## src/rtl/fb_write_arbiter.sv

```systemverilog
// fb_write_arbiter: round-robin owner of the single frame-buffer write port.
// Grants one write engine at a time, holds it for a burst, revokes overlong
// grants while another engine waits, and drives registered RAM write signals.
//
// Ports:
//   clock, resetn      clock; asynchronous active-low reset
//   req/done/req_wen   per-requester request, burst-done pulse, write enable
//   req_waddr/wdata    packed per-requester address/data, slice i at i*W
//   grant              one-hot registered grant
//   mem_waddr/wdata    registered frame-buffer address/data (held when idle)
//   mem_wenable        registered frame-buffer write enable
//   busy               registered, high whenever the next state is not IDLE
//   clear_start        single-cycle full-screen clear request
//   clear_busy         high on every cycle a clear write is presented
//
// Optional feature: define FB_ARB_CLEAR_EN to build the full-screen clear
// engine. Without it clear_start is ignored and clear_busy is tied low.

module fb_write_arbiter #(
  parameter int                NUM_REQ     = 3,
  parameter int                ADDR_W      = 19,
  parameter int                DATA_W      = 3,
  parameter int                MAX_HOLD    = 1024,
  parameter int                FB_WORDS    = 307200,
  parameter logic [DATA_W-1:0] CLEAR_COLOR = '0
) (
  input  logic                       clock,
  input  logic                       resetn,
  input  logic [NUM_REQ-1:0]         req,
  input  logic [NUM_REQ-1:0]         done,
  input  logic [NUM_REQ*ADDR_W-1:0]  req_waddr,
  input  logic [NUM_REQ*DATA_W-1:0]  req_wdata,
  input  logic [NUM_REQ-1:0]         req_wen,
  output logic [NUM_REQ-1:0]         grant,
  output logic [ADDR_W-1:0]          mem_waddr,
  output logic [DATA_W-1:0]          mem_wdata,
  output logic                       mem_wenable,
  output logic                       busy,
  input  logic                       clear_start,
  output logic                       clear_busy
);

  localparam int IDX_W =
    (NUM_REQ > 1) ? $clog2(NUM_REQ) : 1;
  localparam int HOLD_W =
    (MAX_HOLD > 2) ? $clog2(MAX_HOLD) : 1;
  localparam int HOLD_LAST =
    (MAX_HOLD > 0) ? MAX_HOLD - 1 : 0;
  localparam logic [IDX_W-1:0] LAST_RST =
    IDX_W'(NUM_REQ - 1);

  typedef enum logic [1:0] {
    ST_IDLE,
    ST_GRANT,
    ST_RELEASE,
    ST_CLEAR
  } state_e;

  state_e              state_q, state_d;
  logic [NUM_REQ-1:0]  grant_q, grant_d;
  logic [IDX_W-1:0]    last_q, last_d;
  logic [HOLD_W-1:0]   hold_q, hold_d;
  logic [ADDR_W-1:0]   waddr_q, waddr_d;
  logic [DATA_W-1:0]   wdata_q, wdata_d;
  logic                wen_q, wen_d;
  logic                busy_q, busy_d;

  logic [ADDR_W-1:0]   addr_a [NUM_REQ];
  logic [DATA_W-1:0]   data_a [NUM_REQ];

  for (genvar g = 0; g < NUM_REQ; g++) begin : g_unpack
    assign addr_a[g] = req_waddr[g*ADDR_W +: ADDR_W];
    assign data_a[g] = req_wdata[g*DATA_W +: DATA_W];
  end

  // Round-robin pick: lowest requester above last_q, else lowest at or
  // below it (the wrap-around). Descending scan leaves the lowest match.
  logic              hi_found, lo_found;
  logic [IDX_W-1:0]  hi_idx, lo_idx;
  logic              pick_found;
  logic [IDX_W-1:0]  pick_idx;

  always_comb begin
    hi_found = 1'b0;
    lo_found = 1'b0;
    hi_idx   = '0;
    lo_idx   = '0;
    for (int i = NUM_REQ - 1; i >= 0; i--) begin
      if (req[i]) begin
        if (IDX_W'(i) > last_q) begin
          hi_found = 1'b1;
          hi_idx   = IDX_W'(i);
        end else begin
          lo_found = 1'b1;
          lo_idx   = IDX_W'(i);
        end
      end
    end
    pick_found = hi_found | lo_found;
    pick_idx   = hi_found ? hi_idx : lo_idx;
  end

  logic others_wait;
  logic hold_expired;
  logic leave_grant;

  assign others_wait  = |(req & ~grant_q);
  assign hold_expired = (MAX_HOLD != 0)
                      && (hold_q == HOLD_W'(HOLD_LAST))
                      && others_wait;
  assign leave_grant  = done[last_q]
                      | ~req[last_q]
                      | hold_expired;

`ifdef FB_ARB_CLEAR_EN
  localparam int CLR_W =
    (FB_WORDS > 1) ? $clog2(FB_WORDS) : 1;
  localparam logic [CLR_W-1:0] CLR_LAST =
    CLR_W'(FB_WORDS - 1);

  logic              clr_pend_q, clr_pend_d;
  logic [CLR_W-1:0]  clr_cnt_q, clr_cnt_d;
  logic              clr_busy_q, clr_busy_d;
  logic              clr_go;

  // A request seen in IDLE is taken at once; elsewhere it waits in pend.
  assign clr_go = clr_pend_q | clear_start;
`endif

  always_comb begin
    state_d = state_q;
    grant_d = grant_q;
    last_d  = last_q;
    hold_d  = hold_q;
    waddr_d = waddr_q;
    wdata_d = wdata_q;
    wen_d   = 1'b0;
`ifdef FB_ARB_CLEAR_EN
    clr_cnt_d  = clr_cnt_q;
    clr_busy_d = 1'b0;
    clr_pend_d = clr_pend_q
               | (clear_start & (state_q != ST_CLEAR));
`endif

    unique case (state_q)
      ST_IDLE: begin
`ifdef FB_ARB_CLEAR_EN
        if (clr_go) begin
          state_d   = ST_CLEAR;
          clr_cnt_d = '0;
        end else
`endif
        if (pick_found) begin
          state_d           = ST_GRANT;
          grant_d           = '0;
          grant_d[pick_idx] = 1'b1;
          last_d            = pick_idx;
          hold_d            = '0;
        end
      end

      ST_GRANT: begin
        // Address/data only move with a real write so they hold otherwise.
        if (req_wen[last_q] & grant_q[last_q]) begin
          wen_d   = 1'b1;
          waddr_d = addr_a[last_q];
          wdata_d = data_a[last_q];
        end
        if (hold_q != '1) begin
          hold_d = hold_q + HOLD_W'(1);
        end
        if (leave_grant) begin
          grant_d = '0;
          state_d = ST_RELEASE;
        end
      end

      ST_RELEASE: begin
        grant_d = '0;
        state_d = ST_IDLE;
      end

      ST_CLEAR: begin
`ifdef FB_ARB_CLEAR_EN
        wen_d      = 1'b1;
        waddr_d    = ADDR_W'(clr_cnt_q);
        wdata_d    = CLEAR_COLOR;
        clr_busy_d = 1'b1;
        if (clr_cnt_q == CLR_LAST) begin
          clr_pend_d = 1'b0;
          state_d    = ST_RELEASE;
        end else begin
          clr_cnt_d = clr_cnt_q + CLR_W'(1);
        end
`else
        state_d = ST_IDLE;
`endif
      end

      default: begin
        grant_d = '0;
        state_d = ST_IDLE;
      end
    endcase

    busy_d = (state_d != ST_IDLE);
  end

  always_ff @(posedge clock or negedge resetn) begin
    if (!resetn) begin
      state_q <= ST_IDLE;
      grant_q <= '0;
      last_q  <= LAST_RST;
      hold_q  <= '0;
      waddr_q <= '0;
      wdata_q <= '0;
      wen_q   <= 1'b0;
      busy_q  <= 1'b0;
    end else begin
      state_q <= state_d;
      grant_q <= grant_d;
      last_q  <= last_d;
      hold_q  <= hold_d;
      waddr_q <= waddr_d;
      wdata_q <= wdata_d;
      wen_q   <= wen_d;
      busy_q  <= busy_d;
    end
  end

`ifdef FB_ARB_CLEAR_EN
  always_ff @(posedge clock or negedge resetn) begin
    if (!resetn) begin
      clr_pend_q <= 1'b0;
      clr_cnt_q  <= '0;
      clr_busy_q <= 1'b0;
    end else begin
      clr_pend_q <= clr_pend_d;
      clr_cnt_q  <= clr_cnt_d;
      clr_busy_q <= clr_busy_d;
    end
  end

  assign clear_busy = clr_busy_q;
`else
  logic clear_unused;
  assign clear_unused = ^{clear_start, CLEAR_COLOR, (FB_WORDS != 0)};
  assign clear_busy   = 1'b0;
`endif

  assign grant       = grant_q;
  assign mem_waddr   = waddr_q;
  assign mem_wdata   = wdata_q;
  assign mem_wenable = wen_q;
  assign busy        = busy_q;

endmodule

```

## config.mk

```make
export PLATFORM = asap7
export DESIGN_NAME = fb_write_arbiter
export DESIGN_NICKNAME = d
export VERILOG_FILES = /design/src/rtl/fb_write_arbiter.sv
export SDC_FILE = /design/constraint.sdc
export NUM_CORES = 1
export LEC_CHECK = 0
export ABC_AREA = 1
export BUFFER_PORTS_ARGS = -buffer_cell BUFx4_ASAP7_75t_R
export CORE_ASPECT_RATIO = 0.8
export CORE_MARGIN = 3
export CORE_UTILIZATION = 45
export CORNER = TC
export CTS_CLUSTER_SIZE = 24
export DETAILED_ROUTE_END_ITERATION = 8
export PLACE_DENSITY_LB_ADDON = 0.12
export SYNTH_ARGS = -nofsm -noshare
export SYNTH_HDL_FRONTEND = slang
export SYNTH_SLANG_ARGS = --single-unit
```

## constraint.sdc

```tcl
# times in ps, capacitances in fF
create_clock -name clock -period 395 [get_ports clock]
set_input_delay 59.25 -clock clock [delete_from_list [all_inputs] [get_ports clock]]
set_output_delay 59.25 -clock clock [all_outputs]
set_load 3 [all_outputs]
```

* Word level (Yosys, flattened, before mapping)
Index checks and enable logic that the tools add are counted.
** Cells by class
- Add/subtract/negate cells :: 1
- Order comparisons :: 6
- Equality and inequality tests :: 8
- Muxes and demuxes :: 46
- Bitwise logic cells :: 8
- Reductions and logical operators :: 12
** Operators with widths (number)
- 19-bit binary-select mux with 2-bit select :: 1
- 19-bit two-way mux :: 2
- 2-bit two-way mux :: 12
- 10-bit two-way mux :: 2
- 10-bit one-hot mux with 2 select lines :: 1
- 1-bit two-way mux :: 16
- 3-bit two-way mux :: 4
- 10-bit by 1-bit adder with 10-bit output (second input constant) :: 1
- 10-bit equality test (second input constant) :: 1
- 10-bit inequality test (second input constant) :: 1
- 3-bit one-hot mux with 3 select lines :: 1
- 1-bit binary-select mux with 2-bit select :: 4
- 3-bit binary-select mux with 2-bit select :: 1
- 2-bit by 3-bit < comparator with 1-bit output (second input constant) :: 2
- 2-bit inequality test (second input constant) :: 3
- 2-bit one-hot mux with 3 select lines :: 1
- 3-bit AND reduction :: 2
- 2-bit equality test (second input constant) :: 2
- 2-bit AND reduction :: 2
- 2-bit nonzero test :: 2
- 3-bit AND :: 1
- 3-bit >= comparator (second input constant) :: 1
- 2-bit NOT with 3-bit output :: 1
- 3-bit NOT :: 1
- other kinds (13) :: 16
** Storage, ports and cells
- Register bits :: 41
- Input port bits :: 78
- Output and inout bits :: 28
- Logic and storage cells :: 89

* Logic depth before layout (Yosys ltp)
Gate-level depths: netlist of run 1.
- Word-level depth :: 13
- Depth in mapped cells :: 9

* Worst setup path after synthesis of run 1
OpenSTA, ideal clock, no wires.
- Kind :: reg-to-reg
- Start point :: reg hold_q[0]
- End point :: reg hold_q[0]
- Arrival time :: 243.1 ps
- Data required time :: 386.3 ps
- Path slack :: 143.3 ps
- Stages on the path, launching flop included :: 9
- Clock period less this slack :: 251.7 ps
- Path through :: DFFASRHQNx1 NOR2x2 NAND2x2 NOR2x2 NAND2x2 AOI21x1 INVx4 NOR2x1 AO21x2
** On the way
- Cells in the longest elaborated chain, start to end :: 3
- Elaborated cells on any way between the ends :: 6
** Ends and longest elaborated chain
- from (decl) :: line 62 : logic [HOLD_W-1:0] hold_q, hold_d;
- from (signal assigned) :: line 223 : hold_q <= hold_d;
- 10-bit by 1-bit adder with 10-bit output or 10-bit inequality test (tied branches) :: line 170, 169
- 10-bit two-way mux or 2-bit inequality test (tied branches)
- 10-bit one-hot mux with 2 select lines or 3-bit AND reduction (tied branches)
Several ways; a longest one is shown, not always the timed one. The select of a mux whose other input is x is not followed.
A chain may end at the register's enable or synchronous reset.

* Worst setup path in the final report of run 1
- Start point :: reg last_q[0]
- End point :: reg waddr_q[10], in the netlist mem_waddr[10]
** On the way
- Cells in the longest elaborated chain, start to end :: 4
- Elaborated cells on any way between the ends :: 10
** Ends and longest elaborated chain
- from (decl) :: line 61 : logic [IDX_W-1:0] last_q, last_d;
- from (signal assigned) :: line 222 : last_q <= last_d;
- 1-bit binary-select mux with 2-bit select or 2-bit NOT with 3-bit output (tied branches) :: line 164, 166
- 1-bit two-way mux (implied by the code) or 19-bit binary-select mux with 2-bit select (tied branches) :: line 164, 166
- 1-bit AND or 19-bit two-way mux (tied branches) :: line 164, 166
- 2-bit AND reduction (no line) or 19-bit two-way mux (tied branches)
- to (signal assigned) :: line 224 : waddr_q <= waddr_d;
- to (decl) :: line 63 : logic [ADDR_W-1:0] waddr_q, waddr_d;
Several ways; a longest one is shown, not always the timed one. The select of a mux whose other input is x is not followed.

==> metrics.md, run 1 <==
| Metric | Value |
|---|---|
| Status | `finished clean` |
| Maximum vdd drop | `4309 uV` |
| Final setup fails | `0` |
| FF-to-FF path depth | `7` |
| Diodes inserted | `0` |
| Final Non-Filler Cells | `approximately 500` |
| Filler Cell Count | `just under 500` |
| Die height | `approximately 14 um` |
| Post-Syn Instances | `298` |
| Critical Path RT | `428 ps` |
| Post-Route Utilization | `0.6265` |
| Flop2flop setup slack | `slightly above 60 ps` |
| Port bufs | `103` |
| Hold Buf Count CTS | `0` |
| Static leakage | `between 30 and 40 nW` |
| Initial DRC count | `92` |
| Resized cells post-CTS | `0` |
| GR Util All Layers | `0.05404` |
| Most common cell after layout, fill and taps aside | `BUFx4` |
| CP max stage delay | `76 ps` |
| Critical path launch point type | `flop` |
| M4 wire length | `roughly 160 um` |
| Initial core utilization | `0.4698` |
| Final instance area | `between 50 and 60 um2` |
| Critical path's slowest cell | `DFFASRHQNx1` |
| Total setup buffers inserted after CTS | `0` |
| GRT overflow | `0` |
| Nets | `a little over 500` |
| CTS tree | `done` |
| Routed len/inst | `between 2 and 2.5 um` |
| Cell mode on critical path | `OA21x2` |
| Clock sinks | `between 40 and 50` |
| Worst-margin pin slew | `roughly 110 ps` |
| Cell Area, Synth | `roughly 40 um2` |
| Worst EP arrival | `about 370 ps` |
| Relative slew margins | `0.6565` |
| Largest net degree at the start of global routing | `42` |
| M2 WL | `roughly 370 um` |
| Synth Warn # | `1` |
| Fmax | `3004 MHz` |
| Final WL | `1.066 mm` |
| Yosys reg bits | `41` |
| # IOs | `~110` |
| Fraction of layout cells with a size suffix above 1 | `0.3836` |
| Critical path peak fanout | `27` |
| Drc violations | `0` |
| First-pass GRT wire length | `1.637 mm` |
| # placed instances | `490` |
| Sequential-to-total area share from yosys stat | `0.3899` |
| Power per Cell Area | `about 13000 nW/um2` |
| Hold Vio Cnt, Final | `0` |
| Worst r2r dst | `mem_waddr[10]` |
| Critical path class | `reg2reg` |
| Slew Viols, Final | `0` |
| Clock latency on the worst-skew pair | `around 53 ps` |
| Min Clock Period, post-route | `~330 ps` |
| Vias/cell | `~6.2` |
| Setup TNS | `0 ps` |
| Vias | `a little over 3000` |
| P&R area growth vs syn | `33.36%` |
| Max Clock Skew | `around 5.5 ps` |
| Vias in the first global route | `3038` |
| Gpl congestion | `about 0.53` |
| Site row count | `30` |
| Clock transition at path regs | `36 ps` |
| Worst path cell trace | `BUFx3 > AND3x1 > OA21x2 > OA21x2 > BUFx6f > NAND2x1 > OAI21x1` |
| WHS | `roughly 17 ps` |
| Final period utilization | `0.8427` |
| Die X | `approximately 17 um` |
| Die ar. | `around 240 um2` |
| Start point of the critical path | `last_q[0]` |
| Clock tree buffer depth | `2` |
| H-tree depth reported by CTS | `2` |
| Post-DP HPWL | `about 890 um` |
| Drt pass-1 iters | `4` |
| Placement Cell Area | `approximately 53 um2` |
| Root Buffer | `BUFx2` |
| Most frequent cells in the layout | `BUFx4, DFFASRHQNx1, TIEHIx1` |
| Core area | `approximately 85 um2` |
| DR WL M3 | `between 400 and 500 um` |
| Worst min-delay path class | `in2async` |
| Post-synth cell types | `28` |
| Post-route ant nets | `0` |
| RSZ-0062 raised after global routing | `no` |
| CTS Buf Count | `5` |
| Mapped Avg Cell Area | `0.1338 um2` |
| Max Cap Violations | `0` |
| Worst r2r src | `last_q[0]` |
| Setup crit end kind | `flop` |
==> cells by family (layout without fill, tap and decap cells) <==
logic type / Yosys count / count (layout) / share of synthesized area
XOR/XNOR: 4 / 4 / 0.01609
AO/OA/AOI/OAI: 99 / 99 / 0.2740
flip-flops: 41 / 41 / 0.3899
AND/OR/NAND/NOR: 95 / 95 / 0.2235
other: 2 / 42 / 0.002195
buffers and inverters: 57 / 157 / 0.09437
==> worst max-delay path: cells and delay by family, from the launching register on <==
kind,cells,cell delay [ps]
AOI/OAI and AO/OA,3,83
buffers and inverters,2,94
DFF,1,76
and+or+nand+nor,2,51
==> through the flow <==
stage / worst slack, ps / total power [mW]
after floorplan: 143.3 / 0.5545
after global placement: 71.74 / 0.6635
after detailed placement: 65.25 / 0.6691
after CTS: 62.56 / 0.7252
after global routing: 48.20 / 0.7513
final: 62.13 / 0.7166
==> cell usage after synthesis <==
cell type | instances | share of area
AND2x2 | 28 | 0.061
AND3x1 | 4 | 0.0088
AO21x1 | 32 | 0.070
AO21x2 | 1 | 0.0026
AO22x1 | 22 | 0.072
AOI21x1 | 5 | 0.015
AOI22x1 | 1 | 0.0037
BUFx12f | 2 | 0.013
BUFx2 | 9 | 0.016
BUFx3 | 1 | 0.0022
BUFx6f | 4 | 0.015
DFFASRHQNx1 | 41 | 0.39
INVx1 | 37 | 0.041
INVx2 | 2 | 0.0029
INVx4 | 2 | 0.0044
NAND2x1 | 35 | 0.077
NAND2x2 | 2 | 0.0073
NAND3x1 | 3 | 0.012
NOR2x1 | 18 | 0.040
NOR2x2 | 4 | 0.015
OA21x2 | 8 | 0.020
OAI21x1 | 27 | 0.079
OAI22x1 | 3 | 0.011
OR4x2 | 1 | 0.0029
TIEHIx1 | 1 | 0.0011
TIELOx1 | 1 | 0.0011
XNOR2x2 | 1 | 0.0040
XOR2x2 | 3 | 0.012
==> state kept, by name, indices dropped and copies added (netlist names) <==
register / flops
last_q: 2
busy: 1
mem_wenable: 1
grant: 3
mem_waddr: 19
mem_wdata: 3
state_q: 2
hold_q: 10
==> routing by layer <==
layer / GRT usage / vias to the layer above / share of wire
M7: 0 / - / 0
M6: 0 / 0 / 0
M5: 0.03197 / 0 / 0.10
M4: 0.03617 / 60 / 0.15
M3: 0.09448 / 192 / 0.41
M2: 0.1052 / 1648 / 0.34
M1: - / 1204 / -
==> cell type report <==
cell class | instances | area, um2 | share of cell area
well taps | 60 | 1.750 | 0.03291
inverters | 41 | 1.910 | 0.03593
clock buffers | 8 | 0.5832 | 0.01097
flip-flops and latches | 41 | 15.54 | 0.2924
multi-input cells | 198 | 20.47 | 0.3851
repair buffers | 108 | 11.07 | 0.2082
tie cells | 42 | 1.837 | 0.03456
==> how the worst max path moves through the flow <==
| stage | endpoint | slack [ps] | cells past startpoint |
|---|---|---|---|
| finish | mem_waddr[10] | 62 | 7 |
| detailed placement | mem_waddr[7] | 65 | 7 |
| global placement | mem_waddr[10] | 72 | 7 |
| floorplan | hold_q[0] | 143 | 8 |
| global route | mem_waddr[10] | 48 | 7 |
| CTS | mem_waddr[8] | 63 | 7 |
==> where the power goes <==
part	switching, mW	internal, mW
logic	0.233	0.205
clock network	0.0375	0.0203
registers	0.0435	0.177
total	0.314	0.402
No activity file was read; power rests on OpenSTA's default activity.
==> inputs of run 2 (changes only) <==
- clock period: 395 -> 295 ps (I/O delays scaled with it)
==> metrics.md, run 2 (synthesis results as in run 1) <==
| Metric | Value |
|---|---|
| Status | `finished clean` |
| Flop2flop setup slack | `~14 ps` |
| Max Clock Skew | `around 6.7 ps` |
| Power per Cell Area | `around 18000 nW/um2` |
| Static leakage | `39.96 nW` |
| DR WL M3 | `411 um` |
| Clock transition at path regs | `39 ps` |
| Setup TNS | `0 ps` |
| Vias | `around 3100` |
| Combinational Power Share | `0.611` |
| Vias in the first global route | `2943` |
| Clock latency on the worst-skew pair | `roughly 54 ps` |
| Die height | `14.42 um` |
| Post-DP HPWL | `approximately 900 um` |
| End point of the critical path | `mem_waddr[10]` |
| Fraction of layout cells with a size suffix above 1 | `0.3905` |
| Largest net degree at the start of global routing | `between 40 and 50` |
| Most common cell after layout, fill and taps aside | `BUFx4` |
| Fmax | `about 3600 MHz` |
| Vias/cell | `a little over 6` |
| GR Util All Layers | `0.05246` |
| Worst min-delay path class | `in2async` |
| First-pass GRT wire length | `1.579 mm` |
| Die ar. | `between 200 and 250 um2` |
| Port bufs | `around 100` |
| Final setup fails | `0` |
| Critical path launch point type | `flop` |
| Start point of the critical path | `last_q[0]` |
| CTS tree | `done` |
| Final period utilization | `0.9510` |
| P&R area growth vs syn | `34.93%` |
| Final WS setup | `between 10 and 15 ps` |
| Resized cells post-CTS | `0` |
| Filler Cell Count | `roughly 500` |
| Critical path peak fanout | `19` |
| Worst EP arrival | `~310 ps` |
| WHS | `approximately 16 ps` |
| M2 WL | `around 380 um` |
| FF-to-FF path depth | `7` |
| # IOs | `~110` |
| Gpl congestion | `about 0.53` |
| Worst r2r dst | `mem_waddr[10]` |
| Setup crit end kind | `flop` |
| Initial DRC count | `83` |
| Largest register FFs | `19` |
| Core area | `84.86 um2` |
| Placement Cell Area | `around 53 um2` |
| Root Buffer | `BUFx2` |
| Worst-margin pin slew | `between 100 and 150 ps` |
| GRT overflow | `0` |
| Critical Path RT | `roughly 330 ps` |
| Die X | `around 17 um` |
| Hold Vio Cnt, Final | `0` |
| Relative slew margins | `0.6568` |
| Pre-CTS setup slack | `between 20 and 25 ps` |
| Maximum vdd drop | `between 6000 and 7000 uV` |
| Initial core utilization | `0.4698` |
| H-tree depth reported by CTS | `2` |
| Routed len/inst | `roughly 2.1 um` |
| Critical path class | `reg2reg` |
| CTS Buf Count | `5` |
| Internal power | `around 0.55 mW` |
| Hold Buf Count CTS | `0` |
| Clock share of power | `0.087` |
| Drt pass-1 iters | `2` |
| Reg power frac | `0.302` |
| M4 wire length | `135 um` |
| Most frequent cells in the layout | `BUFx4, DFFASRHQNx1, TIEHIx1` |
| Worst r2r src | `last_q[0]` |
| Nets | `roughly 520` |
| Switching Fraction | `0.4341` |
| Total setup buffers inserted after CTS | `0` |
| Site row count | `30` |
| Slew Viols, Final | `0` |
| Max Cap Violations | `0` |
| Drc violations | `0` |
| Post-route ant nets | `0` |
| Diodes inserted | `0` |
| Clock sinks | `slightly above 40` |
| Post-Route Utilization | `0.6338` |
| Final instance area | `between 50 and 60 um2` |
| RSZ-0062 raised after global routing | `no` |
| Clock tree buffer depth | `2` |
| Min Clock Period, post-route | `280.5 ps` |
| Final WL | `between 1 and 1.5 mm` |
| Psw | `0.4237 mW` |
[run 2: per-stage QoR]
step / instances / power, mW
final: 503 / 0.9760
after global routing: 503 / 1.020
after CTS: 502 / 0.9867
after detailed placement: 495 / 0.9044
after global placement: 495 / 0.8984
after floorplan: 338 / 0.7424
[run 2: power by group through the flow]
stage | Combinational [mW] | Clock, mW | Sequential, mW
after floorplan | 0.455 | 0 | 0.287
after global placement | 0.599 | 0 | 0.300
after detailed placement | 0.603 | 0 | 0.302
after CTS | 0.605 | 0.0861 | 0.296
after global routing | 0.630 | 0.0904 | 0.300
final | 0.597 | 0.0845 | 0.295
[run 2: layout make-up]
cell class,count,area [um2],share of cell area
Timing Repair Buffer,114,11.63,0.2163
Multi-Input combinational cell,198,20.47,0.3806
Inverter,41,1.910,0.03551
Tap cell,60,1.750,0.03253
Clock buffer,6,0.5686,0.01057
Tie cell,42,1.837,0.03416
Sequential cell,41,15.54,0.2890
Clock inverter,1,0.07290,0.001355
[run 2: worst min-delay path by stage]
| stage | startpoint | end | slack, ps | depth (start not counted) |
|---|---|---|---|---|
| 6_report | resetn | mem_waddr[7] | 16 | 2 |
| 4_1_cts | resetn | mem_wenable | 3 | 1 |
| 2_1_floorplan | resetn | last_q[1] | 18 | 0 |
| 3_3_place_gp | mem_waddr[9] | mem_waddr[9] | 56 | 1 |
| 3_5_place_dp | mem_waddr[18] | mem_waddr[18] | 57 | 1 |
| 5_1_grt | resetn | mem_waddr[7] | 14 | 2 |
[run 2: per-layer routing]
| metal | GRT usage | share of wire | up-vias |
|---|---|---|---|
| M7 | 0 | 0 | - |
| M2 | 0.1054 | 0.36 | 1633 |
| M6 | 0 | 0 | 0 |
| M1 | - | - | 1215 |
| M3 | 0.08509 | 0.39 | 177 |
| M4 | 0.03217 | 0.13 | 63 |
| M5 | 0.03909 | 0.13 | 0 |
[run 2: critical path, stage by stage, from the launching register on]
cell and delay, ps:
DFFASRHQNx1 79, BUFx3 37, AND3x1 28, OA21x2 21, OA21x2 29, BUFx6f 31, NAND2x1 16, OAI21x1 10
==> inputs of run 3 (changes only) <==
- SETUP_SLACK_MARGIN: default -> 2.0
- SKIP_LAST_GASP: default -> 1
- clock period: 295 -> 257 ps (I/O delays scaled with it)
==> metrics.md, run 3 (synthesis results as in run 1) <==
| Metric | Value |
|---|---|
| Drc violations | `0` |
| Filler Cell Count | `466` |
| Die X | `16.52 um` |
| GR Util All Layers | `0.05468` |
| Maximum vdd drop | `around 7000 uV` |
| Largest register FFs | `19` |
| Setup TNS | `-5.421 ps` |
| Largest net degree at the start of global routing | `between 40 and 50` |
| Slew Viols, Final | `0` |
| Root Buffer | `BUFx2` |
| Final period utilization | `1.020` |
| Nets | `between 500 and 600` |
| Worst r2r dst | `hold_q[1]` |
| Clock sinks | `~40` |
| Most common cell after layout, fill and taps aside | `BUFx4` |
| Setup crit end kind | `flop` |
| Relative slew margins | `0.6721` |
| Core area | `between 80 and 90 um2` |
| Post-route ant nets | `0` |
| Clock latency on the worst-skew pair | `between 50 and 60 ps` |
| Clock tree buffer depth | `2` |
| Worst r2r src | `hold_q[2]` |
| Clock transition at path regs | `~40 ps` |
| M2 WL | `between 300 and 400 um` |
| First-pass GRT wire length | `roughly 1.6 mm` |
| Critical path launch point type | `flop` |
| Post-DP HPWL | `926.8 um` |
| FF-to-FF path depth | `8` |
| RSZ-0062 raised after global routing | `yes` |
| Worst min-delay path class | `in2async` |
| Flop2flop setup slack | `-5 ps` |
| Gpl congestion | `0.5319` |
| Routed len/inst | `around 2.1 um` |
| Final WS setup | `-5.135 ps` |
| Max Cap Violations | `0` |
| DR WL M3 | `between 400 and 500 um` |
| Diodes inserted | `0` |
| Violated checks | `setup timing` |
| Vias | `around 3200` |
| Final setup fails | `3` |
| Static leakage | `44.77 nW` |
| Max Clock Skew | `around 6 ps` |
| Worst-margin pin slew | `104.9 ps` |
| Most frequent cells in the layout | `BUFx4, DFFASRHQNx1, TIEHIx1` |
| Final WL | `between 1 and 1.5 mm` |
| Placement Cell Area | `~54 um2` |
| Fmax | `about 3800 MHz` |
| M4 wire length | `between 150 and 200 um` |
| GRT overflow | `0` |
| Drt pass-1 iters | `3` |
| H-tree depth reported by CTS | `2` |
| Vias in the first global route | `between 3000 and 4000` |
| Min Clock Period, post-route | `roughly 260 ps` |
| P&R area growth vs syn | `41.95%` |
| Initial core utilization | `0.4698` |
| Critical path peak fanout | `7` |
| Critical Path RT | `297 ps` |
| Post-Route Utilization | `0.6668` |
| Status | `finished, violations left` |
| Die height | `14.42 um` |
| CTS Buf Count | `5` |
| Initial DRC count | `between 100 and 150` |
| Critical path class | `reg2reg` |
| Worst EP arrival | `a little over 300 ps` |
| Site row count | `30` |
| Die ar. | `around 240 um2` |
| CTS tree | `done` |
| Hold Vio Cnt, Final | `0` |
| Vias/cell | `approximately 6.0` |
| Fraction of layout cells with a size suffix above 1 | `0.4289` |
| Final instance area | `roughly 57 um2` |
| Port bufs | `103` |
| Power per Cell Area | `21130 nW/um2` |
| # IOs | `106` |
run 3: worst max path at each step:
| stage | start | end | slack [ps] |
|---|---|---|---|
| global placement | last_q[0] | mem_waddr[8] | 7 |
| detailed placement | last_q[0] | mem_waddr[6] | 2 |
| CTS | last_q[0] | mem_waddr[9] | -2 |
| floorplan | hold_q[0] | hold_q[0] | 5 |
| finish | hold_q[2] | hold_q[1] | -5 |
| global route | grant[0] | mem_waddr[7] | -8 |
run 3: critical path, cell delays in order (launching register included):
cell         delay [ps]
DFFASRHQNx1          73
NOR2x1               27
NAND2x2              20
NOR2x2               20
NAND2x2              13
AOI21x1              32
INVx4                23
OA21x2               26
NOR2x2                9
run 3: power breakdown:
part	total, mW	internal, mW	switching, mW
registers	0.332	0.271	0.0606
clock network	0.102	0.0364	0.0654
logic	0.762	0.380	0.383
run 3: layer usage:
metal  vias to the layer above  GRT usage  share of wire
M5                           0    0.04390           0.13
M3                         213    0.08150           0.37
M4                          65    0.03333           0.14
M1                        1270          -              -
M7                           -          0              0
M6                           0          0              0
M2                        1645     0.1157           0.36
run 3: per-stage QoR:
step | power (mW) | hold slack [ps] | setup WS, ps | instances
after CTS | 1.172 | 7.013 | -2.059 | 517
after global routing | 1.249 | 5.809 | -8.440 | 531
after global placement | 1.059 | 56.07 | 7.047 | 506
final | 1.196 | 5.861 | -5.135 | 531
after floorplan | 0.8522 | 11.88 | 5.257 | 338
after detailed placement | 1.067 | 56.47 | 1.874 | 506
run 3: cell type report:
class / instances / area, um2 / area share
Tap cell: 60 / 1.750 / 0.03092
Timing Repair Buffer: 141 / 14.32 / 0.2530
Tie cell: 42 / 1.837 / 0.03247
Multi-Input combinational cell: 198 / 20.53 / 0.3628
Clock buffer: 6 / 0.5395 / 0.009534
Sequential cell: 41 / 15.54 / 0.2747
Clock inverter: 2 / 0.1604 / 0.002834
Inverter: 41 / 1.910 / 0.03375
run 3: repair_timing:
item | 4_1_cts | 5_1_grt
hold buffers | 1 | 0
resized for setup | 0 | 4
gates cloned | 0 | 1
endpoints found under the hold margin | 40 | 0
pin swaps | 3 | 4
setup endpoints to repair | 17 | 31
setup buffers | 2 | 13
